==> src/rtl/filter_glb_loader.sv <==
// ----------------------------------------------------------------------------
// filter_glb_loader
//
// Write-side feeder for the filter global buffer (GLB). Filter weights arrive
// one per cycle on a valid/ready stream. Four consecutive weights are packed
// into one FIFO_WIDTH word and written to the GLB starting at a programmed,
// word-aligned base address. Lane k of a packed word holds the weight whose
// element address has [1:0]==k.
//
// Optional feature macro: FILTER_LOADER_CHECKSUM_EN
//   When defined, adds output 'checksum': the modulo-2^DATA_WIDTH running sum
//   of all weights accepted in the current load. It is cleared on an accepted
//   start and stays stable from done until the next start.
//
// Ports
//   core_clk    in   clock, all logic on rising edge
//   core_rst_n  in   asynchronous active-low reset
//   start       in   one-cycle pulse, begin a load (sampled only when idle)
//   base_addr   in   first weight address, bits [1:0] ignored
//   num_elems   in   number of weights to load, 0..DEPTH
//   in_data     in   weight from upstream
//   in_valid    in   in_data valid
//   in_ready    out  loader accepts in_data this cycle
//   we          out  GLB write enable, one cycle per packed word
//   waddr       out  GLB write address (word aligned)
//   wdata       out  packed word, lane k in [DATA_WIDTH*k +: DATA_WIDTH]
//   busy        out  load in progress
//   done        out  one-cycle pulse, load finished
//   checksum    out  (FILTER_LOADER_CHECKSUM_EN only) running weight sum
// ----------------------------------------------------------------------------
module filter_glb_loader #(
   parameter int FIFO_WIDTH = 64,
   parameter int DATA_WIDTH = 16,
   parameter int DEPTH      = 884736,
   parameter int ADDR       = $clog2(DEPTH)
) (
   input  logic                  core_clk,
   input  logic                  core_rst_n,
   input  logic                  start,
   input  logic [ADDR-1:0]       base_addr,
   input  logic [ADDR:0]         num_elems,
   input  logic [DATA_WIDTH-1:0] in_data,
   input  logic                  in_valid,
   output logic                  in_ready,
   output logic                  we,
   output logic [ADDR-1:0]       waddr,
   output logic [FIFO_WIDTH-1:0] wdata,
   output logic                  busy,
   output logic                  done
`ifdef FILTER_LOADER_CHECKSUM_EN
   ,
   output logic [DATA_WIDTH-1:0] checksum
`endif
);

   localparam int LANES = FIFO_WIDTH / DATA_WIDTH;
   localparam int IDX_W = $clog2(LANES);

   typedef enum logic [1:0] {
      S_IDLE = 2'd0,
      S_LOAD = 2'd1,
      S_LAST = 2'd2
   } state_t;

   state_t                  state_q, state_d;

   logic [IDX_W-1:0]        idx_q;
   logic [ADDR:0]           rem_q;
   logic [ADDR-1:0]         word_addr_q;
   logic [DATA_WIDTH-1:0]   pack_q [LANES];

   logic                    we_q;
   logic [ADDR-1:0]         waddr_q;
   logic [FIFO_WIDTH-1:0]   wdata_q;
   logic                    done_q;

   logic                    accept;
   logic                    start_ok;
   logic                    last_elem;
   logic                    word_done;
   logic [DATA_WIDTH-1:0]   pack_merged [LANES];
   logic [FIFO_WIDTH-1:0]   word_flat;
   logic [ADDR:0]           addr_inc;
   logic [ADDR-1:0]         addr_next;
   logic [ADDR-1:0]         base_aligned;

   assign accept    = in_valid & in_ready;
   assign start_ok  = (state_q == S_IDLE) & start;
   assign last_elem = (rem_q == (ADDR+1)'(1));
   // A word is complete when its top lane fills or the load runs out of weights.
   assign word_done = accept & ((idx_q == IDX_W'(LANES-1)) | last_elem);

   // Low address bits are dropped so every GLB write is word aligned.
   assign base_aligned = base_addr & ~(ADDR'(LANES-1));

   // Next word address; wraps to 0 at the end of the buffer.
   assign addr_inc  = {1'b0, word_addr_q} + (ADDR+1)'(LANES);
   assign addr_next = (addr_inc >= (ADDR+1)'(DEPTH)) ? '0 : addr_inc[ADDR-1:0];

   // The weight being accepted is merged into its lane so a completed word
   // can be copied to the output register in the same cycle.
   for (genvar gi = 0; gi < LANES; gi++) begin : g_lane
      assign pack_merged[gi] = (accept && (idx_q == IDX_W'(gi))) ? in_data : pack_q[gi];
      assign word_flat[gi*DATA_WIDTH +: DATA_WIDTH] = pack_merged[gi];
   end

   // ---------------- FSM: state register ----------------
   always_ff @(posedge core_clk or negedge core_rst_n) begin
      if (!core_rst_n) begin
         state_q <= S_IDLE;
      end else begin
         state_q <= state_d;
      end
   end

   // ---------------- FSM: next-state logic ----------------
   always_comb begin
      state_d = state_q;
      case (state_q)
         S_IDLE: if (start && (num_elems != '0)) state_d = S_LOAD;
         S_LOAD: if (accept && last_elem)        state_d = S_LAST;
         S_LAST: state_d = S_IDLE;
         default: state_d = S_IDLE;
      endcase
   end

   // ---------------- FSM: outputs ----------------
   always_comb begin
      in_ready = 1'b0;
      busy     = 1'b0;
      case (state_q)
         S_LOAD: begin
            in_ready = 1'b1;
            busy     = 1'b1;
         end
         S_LAST: busy = 1'b1;
         default: ;
      endcase
   end

   // ---------------- Datapath ----------------
   always_ff @(posedge core_clk or negedge core_rst_n) begin
      if (!core_rst_n) begin
         idx_q       <= '0;
         rem_q       <= '0;
         word_addr_q <= '0;
         we_q        <= 1'b0;
         waddr_q     <= '0;
         wdata_q     <= '0;
         done_q      <= 1'b0;
         for (int i = 0; i < LANES; i++) pack_q[i] <= '0;
      end else begin
         we_q   <= 1'b0;
         done_q <= 1'b0;

         if (start_ok) begin
            word_addr_q <= base_aligned;
            rem_q       <= num_elems;
            idx_q       <= '0;
            for (int i = 0; i < LANES; i++) pack_q[i] <= '0;
            // Zero-length load finishes immediately without any write.
            if (num_elems == '0) done_q <= 1'b1;
         end

         if (accept) begin
            rem_q <= rem_q - (ADDR+1)'(1);
            idx_q <= idx_q + IDX_W'(1);
            if (word_done) begin
               we_q        <= 1'b1;
               waddr_q     <= word_addr_q;
               wdata_q     <= word_flat;
               word_addr_q <= addr_next;
               for (int i = 0; i < LANES; i++) pack_q[i] <= '0;
               if (last_elem) done_q <= 1'b1;
            end else begin
               for (int i = 0; i < LANES; i++) pack_q[i] <= pack_merged[i];
            end
         end
      end
   end

   assign we    = we_q;
   assign waddr = waddr_q;
   assign wdata = wdata_q;
   assign done  = done_q;

`ifdef FILTER_LOADER_CHECKSUM_EN
   logic [DATA_WIDTH-1:0] sum_q;

   always_ff @(posedge core_clk or negedge core_rst_n) begin
      if (!core_rst_n) begin
         sum_q <= '0;
      end else if (start_ok) begin
         sum_q <= '0;
      end else if (accept) begin
         sum_q <= sum_q + in_data;
      end
   end

   assign checksum = sum_q;
`endif

endmodule

==> config.mk <==
export PLATFORM = asap7
export DESIGN_NAME = filter_glb_loader
export DESIGN_NICKNAME = d
export VERILOG_FILES = /design/src/rtl/filter_glb_loader.sv
export SDC_FILE = /design/constraint.sdc
export NUM_CORES = 1
export LEC_CHECK = 0
export BUFFER_PORTS_ARGS = -buffer_cell BUFx2_ASAP7_75t_R
export CAP_MARGIN = 20
export CORE_MARGIN = 2
export CORE_UTILIZATION = 58
export CORNER = BC
export CTS_BUF_LIST = BUFx4_ASAP7_75t_R BUFx8_ASAP7_75t_R
export CTS_CLUSTER_SIZE = 25
export DETAILED_ROUTE_END_ITERATION = 8
export HOLD_SLACK_MARGIN = 2.0
export PLACE_DENSITY_LB_ADDON = 0.1
export SLEW_MARGIN = 20
export SYNTH_ARGS = -nofsm -noshare
export SYNTH_HDL_FRONTEND = slang
export SYNTH_SLANG_ARGS = --single-unit
==> constraint.sdc <==
# times in ps, capacitances in fF
create_clock -name core_clk -period 300 [get_ports core_clk]
set_clock_uncertainty 15 [all_clocks]
set_input_delay 30 -clock core_clk [delete_from_list [all_inputs] [get_ports core_clk]]
set_output_delay 30 -clock core_clk [all_outputs]
set_load 2 [all_outputs]
* After elaboration in Yosys (flattened, before gate mapping)
Cells that the tools add are included.
** Word-level totals
- Register bits after elaboration :: 195
- Output and inout port bits :: 88
** Cells by class
- $add $sub $neg :: 3
- Muxes and demuxes :: 27
- Bitwise operators :: 4
- Equality and inequality tests :: 8
- $lt $le $gt $ge :: 1
- Reductions and logical operators :: 14
** Operators with widths (count)
- $mux 64 :: 3
- $mux 20 :: 4
- $mux 16 :: 4
- $mux 21 :: 2
- $add 20x3->21 const B :: 1
- $eq 21x1->1 const B :: 1
- $ge 21x20->1 const B :: 1
- $logic_not 21->1 :: 1
- $reduce_bool 21->1 :: 1
- $sub 21x1->21 const B :: 1
- $mux 1 :: 9
- $mux 2 :: 4
- $eq 2x2->1 const B :: 3
- $logic_and 1x1->1 :: 6
- $eq 2x1->1 const B :: 2
- $logic_not 2->1 :: 2
- $pmux 2 s2 :: 1
- $reduce_and 2->1 :: 2
- $and 1x1->1 :: 3
- $add 2x1->2 const B :: 1
- $ne 2x1->1 const B :: 1
- $ne 2x2->1 const B :: 1
- $reduce_bool 2->1 :: 1
- $reduce_or 2->1 :: 1
- $or 1x1->1 :: 1

* Logic depth before layout (Yosys ltp)
Gate-level depths: netlist (run 1).
- Depth in word-level cells :: 7
- Mapped depth :: 10
- Mapped depth without buffers :: 7

* Worst setup path before layout (run 1)
OpenSTA, ideal clock, no wires.
- Path kind :: reg2reg
- Start :: reg rem_q[7]
- End :: reg waddr_q[19] (netlist: waddr[19])
- Path buffers :: 3
- Library setup time :: 14.7 ps
- Data arrival time :: 236.6 ps
- Cell stages (with the launch flop) :: 10
- Path slack :: 33.7 ps
- Cells stage by stage :: DFFASRHQNx1 > AND4x1 > BUFx2 > NAND3x1 > OR4x1 > AND2x2 > INVx1 > BUFx2 > BUFx2 > OA21x2
** On the way
- Cells in the longest elaborated chain, start to end :: 4
** Ends and longest elaborated chain
- start, declared :: RTL line 68 : logic [ADDR:0] rem_q;
- start signal, assigned :: RTL line 158 : rem_q <= num_elems;
- start signal, assigned :: RTL line 166 : rem_q <= rem_q - (ADDR+1)'(1);
- $eq 21x1->1 :: RTL line 89 : assign last_elem = (rem_q == (ADDR+1)'(1));
- $or 1x1->1 :: RTL line 91 : assign word_done = accept & ((idx_q == IDX_W'(LANES-1)) | last_elem);
- $and 1x1->1 :: RTL line 91
- $reduce_and 2->1 (no line)
- end signal, assigned :: RTL line 170 : waddr_q <= word_addr_q;
- end, declared :: RTL line 73 : logic [ADDR-1:0] waddr_q;
No other way between the ends.
A chain may end at the register's enable or synchronous reset.

* Final worst setup path (run 1)
- Start :: reg rem_q[8]
- End :: reg wdata_q[5] (netlist: wdata[5])
** On the way
- Cells in the longest elaborated chain, start to end :: 4
** Ends and longest elaborated chain
- $eq 21x1->1 :: RTL line 89
- $or 1x1->1 :: RTL line 91
- $and 1x1->1 :: RTL line 91
- $reduce_and 2->1 (no line)
- end signal, assigned :: RTL line 171 : wdata_q <= word_flat;
- end, declared :: RTL line 74 : logic [FIFO_WIDTH-1:0] wdata_q;
No other way between the ends.

==> results of run 1 <==
## per-stage QoR
stage	power, mW	cells	instance area (µm²)	setup WS (ps)	util [%]
floorplan	2.932	1198	153.5	33.70	-
global placement	3.332	1405	164.4	23.95	67.96
detailed placement	3.355	1405	164.4	21.38	67.96
CTS	4.120	1568	180.0	14.48	74.44
global route	4.264	1577	180.9	0.9413	74.79
finish	4.132	1577	180.9	1.421	74.79
## repair_timing
| item | in CTS | in global routing |
|---|---|---|
| gates resized for setup | 0 | 4 |
| endpoints found under the hold margin | 209 | 12 |
| endpoints found under the setup margin | 0 | 13 |
| hold buffers | 131 | 9 |
## state kept, by name, summed over array words and instances (netlist names)
name / cells
pack_q: 64
idx_q: 2
waddr: 20
state_q: 2
wdata: 64
rem_q: 21
word_addr_q: 20
done: 1
we: 1
## logic make-up (layout without fill, tap and decap cells)
family / after synthesis / count (layout) / share of synthesized area, %
DFF: 195 / 195 / 50.97
and+or+nand+nor: 228 / 228 / 14.36
xor gates and xnor gates: 7 / 7 / 0.7741
AOI/OAI and AO/OA: 311 / 311 / 24.20
other: 1 / 195 / 0.03016
buffers and inverters: 262 / 527 / 9.671
## power breakdown
part	switching (mW)	internal [mW]	total, mW
clock	0.413	0.303	0.716
sequential	0.304	1.37	1.68
combinational	0.861	0.876	1.74
total	1.58	2.55	4.13
## worst register-to-register path: cells and delay by family (launching register included)
kind	cells	stage delay, ps
and+or+nand+nor	4	104
AOI/OAI and AO/OA	1	17
DFF	1	52
buffers and inverters	2	95
## synthesized netlist by cell type, types with 9 or more instances
| cell | instances |
|---|---|
| AND2x2 | 23 |
| AND3x1 | 38 |
| AO21x1 | 53 |
| AO221x1 | 11 |
| AO32x1 | 55 |
| AOI21x1 | 60 |
| BUFx2 | 81 |
| DFFASRHQNx1 | 195 |
| INVx1 | 179 |
| NAND2x1 | 92 |
| NOR2x1 | 12 |
| OA211x2 | 78 |
| OA21x2 | 32 |
| OR3x1 | 25 |
| OR4x1 | 9 |
## layer usage
metal  wire, µm  global-route usage, %  vias to the layer above
M5          142                  2.935                        2
M2         1101                  24.07                     6223
M3         1695                  20.87                     1028
M6            0                      0                        0
M1            -                      -                     4116
M7            0                      0                        -
M4          577                  4.183                      140
## cell type report
| type | instances | area, µm² |
|---|---|---|
| repair buffers | 316 | 24.09 |
| fillers | 1269 | 60.97 |
| well taps | 114 | 3.324 |
| inverters | 179 | 7.844 |
| flip-flops and latches | 195 | 73.92 |
| clock buffers | 18 | 3.003 |
| tie cells | 195 | 8.529 |
| multi-input cells | 546 | 57.05 |
| clock inverters | 14 | 3.106 |
## how the worst max path moves through the flow
stage / start / end / slack (ps) / cells past startpoint
final: rem_q[8] / wdata[5] / 1 / 7
after floorplan: rem_q[7] / waddr[19] / 34 / 9
after CTS: rem_q[8] / wdata[37] / 14 / 7
after global placement: rem_q[8] / pack_q[24] / 24 / 7
after detailed placement: rem_q[8] / pack_q[24] / 21 / 7
after global routing: rem_q[8] / wdata[34] / 0.9 / 7
==> key figures, run 1 <==
Layout
  – P&R area growth vs syn: 24.71%
  – Layout cell share with drive strength beyond 1: 34.65%
  – Commonest non-fill, non-tap cell in the layout: BUFx2
  – Final nets: about 1.5k
  – Leading cell types in the layout, fill and taps excluded: BUFx2, DFFASRHQNx1, TIEHIx1
  – Diode count: 0

Critical path
  – Arr. time, crit path: 330 ps
  – Crit-path max FO: 54
  – Slowest cell on the critical path: DFFASRHQNx1
  – Worst r2r src: rem_q[8]
  – Worst path top cell family by delay: simple AND/OR/NAND/NOR gates
  – R2R setup slack: 1 ps
  – CP Class: reg -> reg
  – Reg-to-Reg End: wdata[5]
  – Critical Path, Cell by Cell: AND4x2 > NAND3x1 > OR4x1 > AND2x2 > BUFx6f > BUFx12f > AOI21x1
  – CP Capture Type: flip-flop
  – Reg2Reg Depth: 7
  – Critical Path RT: 331 ps
  – Crit path launch type: flip-flop
  – CP max stage delay: 52 ps
  – CP bufs+invs: 2

Yosys
  – Mean post-synth cell area: between 0.1 and 0.15 µm²
  – Ys async rst share: 100.0%
  – Post-synth top area cell: DFFASRHQNx1
  – Syn. warnings: 1
  – Post-Synthesis Cell Area: 145.0 µm²
  – Count of cell types in the netlist: 38
  – Synth top area share: 50.97%
  – Synth area leaders: DFFASRHQNx1, OA211x2, NAND2x1
  – Seq cells post-synth: 195
  – Post-synthesis instance total: between 1k and 1.5k
  – Register area share after synthesis: 50.97%
  – Most used DFF post-synth: DFFASRHQNx1

Power
  – Max IR drop VDD: 9037 µV
  – Power density over the cells: ~23000 nW/µm²
  – Leak: 87.60 nW

Route
  – ANT nets after route: 0
  – Post-DR vias/cell: approximately 7.3
  – Drt first pass iters: 4
  – DRT iter0 DRCs: 428
  – Drt total wl: 3517 µm
  – Remaining DRCs: 0
  – Wirelength per Cell: 2.230 µm
  – DR vias: about 12k

STA
  – Slew headroom: about 34%
  – Setup TNS: 0 ps
  – Final hold violation count: 0
  – Max Slew Vio Count: 0
  – Worst Tran Pin Value: 210.8 ps
  – RSZ-0062 raised after global routing: false
  – Crit path time final: 298.6 ps
  – Fmax: about 3.3 GHz
  – Final worst-path cycle share: between 90% and 100%
  – Final setup viols: 0
  – Final Hold Slack: 4.708 ps

Status
  – Status: completed

Min path
  – Hold_sp: in_data[14]
  – Hold Path Class: in -> reg
  – Hold EP: wdata[46]
  – Hold Crit Depth: 5

Floorplan
  – Core region area: between 200 and 250 µm²
  – Rows: 57
  – Initial Utilization: between 50% and 60%
  – Die H: 19.81 µm
  – Area of the die: slightly below 400 µm²
  – Top Ports: around 150
  – Die width: 19.81 µm

Clock network
  – Inserted Clock Buffers: 17
  – CTS Sinks: about 200
  – Clk root buf: BUFx4
  – CTS tree: built
  – Setup Buffers After CTS: 0
  – Skew-Pair Late Insertion Delay: 61 ps
  – H-tree Lvls: 4
  – CTS max path bufs: 2
  – Clk pin slew, worst setup/hold paths: 18 ps

Place
  – Port Buffers: 146
  – Final Wtd Congestion: 0.5694
  – DP Wirelength: 2241 µm

Global route
  – GRT Total Usage: between 10% and 20%
  – GRT Residual Overflow: 0
  – Largest net degree at the start of global routing: 75
  – Number of global-route vias before repair: 9979
  – First-pass GRT wire length: 5338 µm

Run
  – Max-Cap Viols: 0
Power figures use the tool's default switching activity.
==> inputs of run 2 (changes only) <==
Settings changed: MAX_ROUTING_LAYER from default to M5.
==> run 2 against run 1 <==
Against the previous run:
- the run now ends with setup timing unresolved
- critical path type unchanged
- worst hold slack got worse by 0.49 ps
- combinational power barely moved
- clock-buffer cell count increased by 1
- utilization down 0.52 points
==> key figures, run 2 (synthesized netlist as in run 1, its figures left out) <==
STA
  – Setup ws final: -3.178 ps (-4.599 ps)
  – Slew headroom: 33.66% (-0.48 points)
  – Setup TNS: -20.85 ps (-20.85 ps)
  – Final worst-path cycle share: 101.1% (+1.5 points)
  – Max Slew Vio Count: 0 (unchanged)
  – RSZ-0062 raised after global routing: false
  – Final hold violation count: 0 (unchanged)
  – Fmax: 3.298 GHz (-1.5%)
  – Worst Tran Pin Value: 212.3 ps (+1.546 ps)
  – Final setup viols: 13 (+13)
  – Crit path time final: 303.2 ps (+4.599 ps)

Route
  – Drt total wl: 3466 µm (-1.5%)
  – Post-DR vias/cell: 7.181 (-1.6%)
  – Remaining DRCs: 0 (unchanged)
  – Wirelength per Cell: 2.213 µm (-0.76%)
  – DRT iter0 DRCs: 461 (+7.7%)
  – Drt first pass iters: 4 (unchanged)
  – ANT nets after route: 0 (unchanged)
  – DR vias: 11.25k (-2.3%)

Layout
  – P&R area growth vs syn: 23.84%
  – Final nets: 1500 (-0.73%)
  – Core Util, Final: 74.26% (-0.52 points)
  – Final Non-Filler Cells: 1566 (-0.70%)
  – Commonest non-fill, non-tap cell in the layout: BUFx2
  – Leading cell types in the layout, fill and taps excluded: BUFx2, DFFASRHQNx1, TIEHIx1
  – Design Area, Final: 179.6 µm² (-0.70%)
  – Diode count: 0 (unchanged)
  – Layout cell share with drive strength beyond 1: 34.16% (-0.50 points)

Status
  – Violated checks: setup timing
  – Status: finished, violations left

Min path
  – Hold EP: wdata[5]
  – Hold Path Class: in -> reg
  – Hold Crit Depth: 5 (unchanged)
  – Hold_sp: in_data[5]

Clock network
  – Skew-Pair Late Insertion Delay: 60 ps (about the same)
  – Clk root buf: BUFx4
  – Setup Buffers After CTS: 0 (unchanged)
  – CTS max path bufs: 2 (unchanged)
  – CTS Sinks: 195 (unchanged)
  – CTS tree: built
  – Clk pin slew, worst setup/hold paths: 18 ps (about the same)
  – H-tree Lvls: 4 (unchanged)
  – Inserted Clock Buffers: 17 (unchanged)

Global route
  – GRT Total Usage: 13.82% (+3.2 points)
  – First-pass GRT wire length: 5363 µm (+0.47%)
  – Number of global-route vias before repair: 10.15k (+1.7%)
  – Largest net degree at the start of global routing: 75 (unchanged)
  – GRT Residual Overflow: 0 (unchanged)

Critical path
  – Crit-path max FO: 54 (unchanged)
  – CP Capture Type: flip-flop
  – R2R setup slack: -3 ps (-5 ps)
  – Critical Path RT: 330 ps (about the same)
  – Worst r2r src: rem_q[8]
  – Reg-to-Reg End: wdata[36]
  – Reg2Reg Depth: 7 (unchanged)
  – Crit path launch type: flip-flop
  – CP Class: reg -> reg
  – Arr. time, crit path: 333 ps (+3 ps)

Floorplan
  – Die H: 19.81 µm (unchanged)
  – Initial Utilization: 59.97% (unchanged)
  – Die width: 19.81 µm (unchanged)
  – Core region area: 241.8 µm² (unchanged)
  – Rows: 57 (unchanged)
  – Area of the die: 392.5 µm² (unchanged)
  – Top Ports: 149 (unchanged)

Place
  – Placed Area: 164.4 µm² (unchanged)
  – Final Wtd Congestion: 0.6186 (+8.6%)
  – Total instance count after detailed placement: 1405 (unchanged)
  – Port Buffers: 146 (unchanged)
  – DP Wirelength: 2266 µm (+1.1%)

Power
  – Reg power frac: 41.0% (+0.4 points)
  – Switching share of total power: 37.79% (-0.41 points)
  – Max IR drop VDD: 9559 µV (+5.8%)
  – Internal power: 2.552 mW (about the same)
  – Leak: 86.60 nW (-1.1%)
  – P_sw: 1.550 mW (-1.8%)
  – Comb pwr share: 42.0% (about the same)
  – Clock power frac: 17.0% (-0.3 points)
  – Power density over the cells: 22840 nW/µm² (about the same)

Run
  – Max-Cap Viols: 0 (unchanged)
[run 2: cell types whose count changed in the layout (fill, tap and decap cells not counted), sizes merged]
cell,before,now
BUF,334,324
CKINVDC,7,6
[run 2: power groups by stage]
stage	Clock (mW)	Combinational [mW]	Sequential, mW
detailed placement	0	1.65	1.70
finish	0.697	1.72	1.68
global route	0.722	1.81	1.70
CTS	0.700	1.72	1.68
floorplan	0	1.27	1.66
global placement	0	1.64	1.70
[run 2: timing repair]
action,in CTS,in global routing
hold buffers,128,1
endpoints found under the hold margin,206,1
setup endpoints to repair,0,13
gates resized for setup,0,2
[run 2: cell type report]
cell class | instances | area [µm²]
Tie cell | 195 | 8.529
Fill cell | 1251 | 62.24
Multi-Input combinational cell | 546 | 57.05
Inverter | 179 | 7.844
Timing Repair Buffer | 305 | 23.14
Sequential cell | 195 | 73.92
Clock buffer | 19 | 3.178
Tap cell | 114 | 3.324
Clock inverter | 13 | 2.610
[run 2: worst max-delay path: stages (launching register included)]
cell and delay [ps]:
DFFASRHQNx1 52, AND4x2 42, NAND3x1 9, OR4x1 32, AND2x2 20, BUFx6f 22
BUFx4f 42, AOI21x1 13
[run 2: through the flow]
step	hold WS (ps)	power (mW)	worst slack (ps)
after floorplan	-1.904	2.932	33.70
after global placement	23.93	3.332	22.92
after detailed placement	24.32	3.357	21.49
after CTS	2.203	4.101	15.64
after global routing	2.253	4.236	0.1998
final	4.215	4.102	-3.178
[run 2: worst max-delay path by stage]
stage / cells after the start / from / slack, ps / endpoint
final: 7 / rem_q[8] / -3 / wdata[36]
after global routing: 7 / rem_q[8] / 0.2 / wdata[37]
after CTS: 7 / rem_q[8] / 16 / pack_q[62]
after detailed placement: 7 / rem_q[8] / 21 / pack_q[62]
after global placement: 8 / rem_q[8] / 23 / word_addr_q[15]
after floorplan: 9 / rem_q[7] / 34 / waddr[19]
[run 2: metal layers]
metal  track usage, %  wire (µm)  part of all wire [%]
M2              24.54       1114                    32
M3              20.86       1677                    48
M4              3.814        534                    15
M5              2.854        140                   4.0
M6                  -          0                     0
M7                  -          0                     0
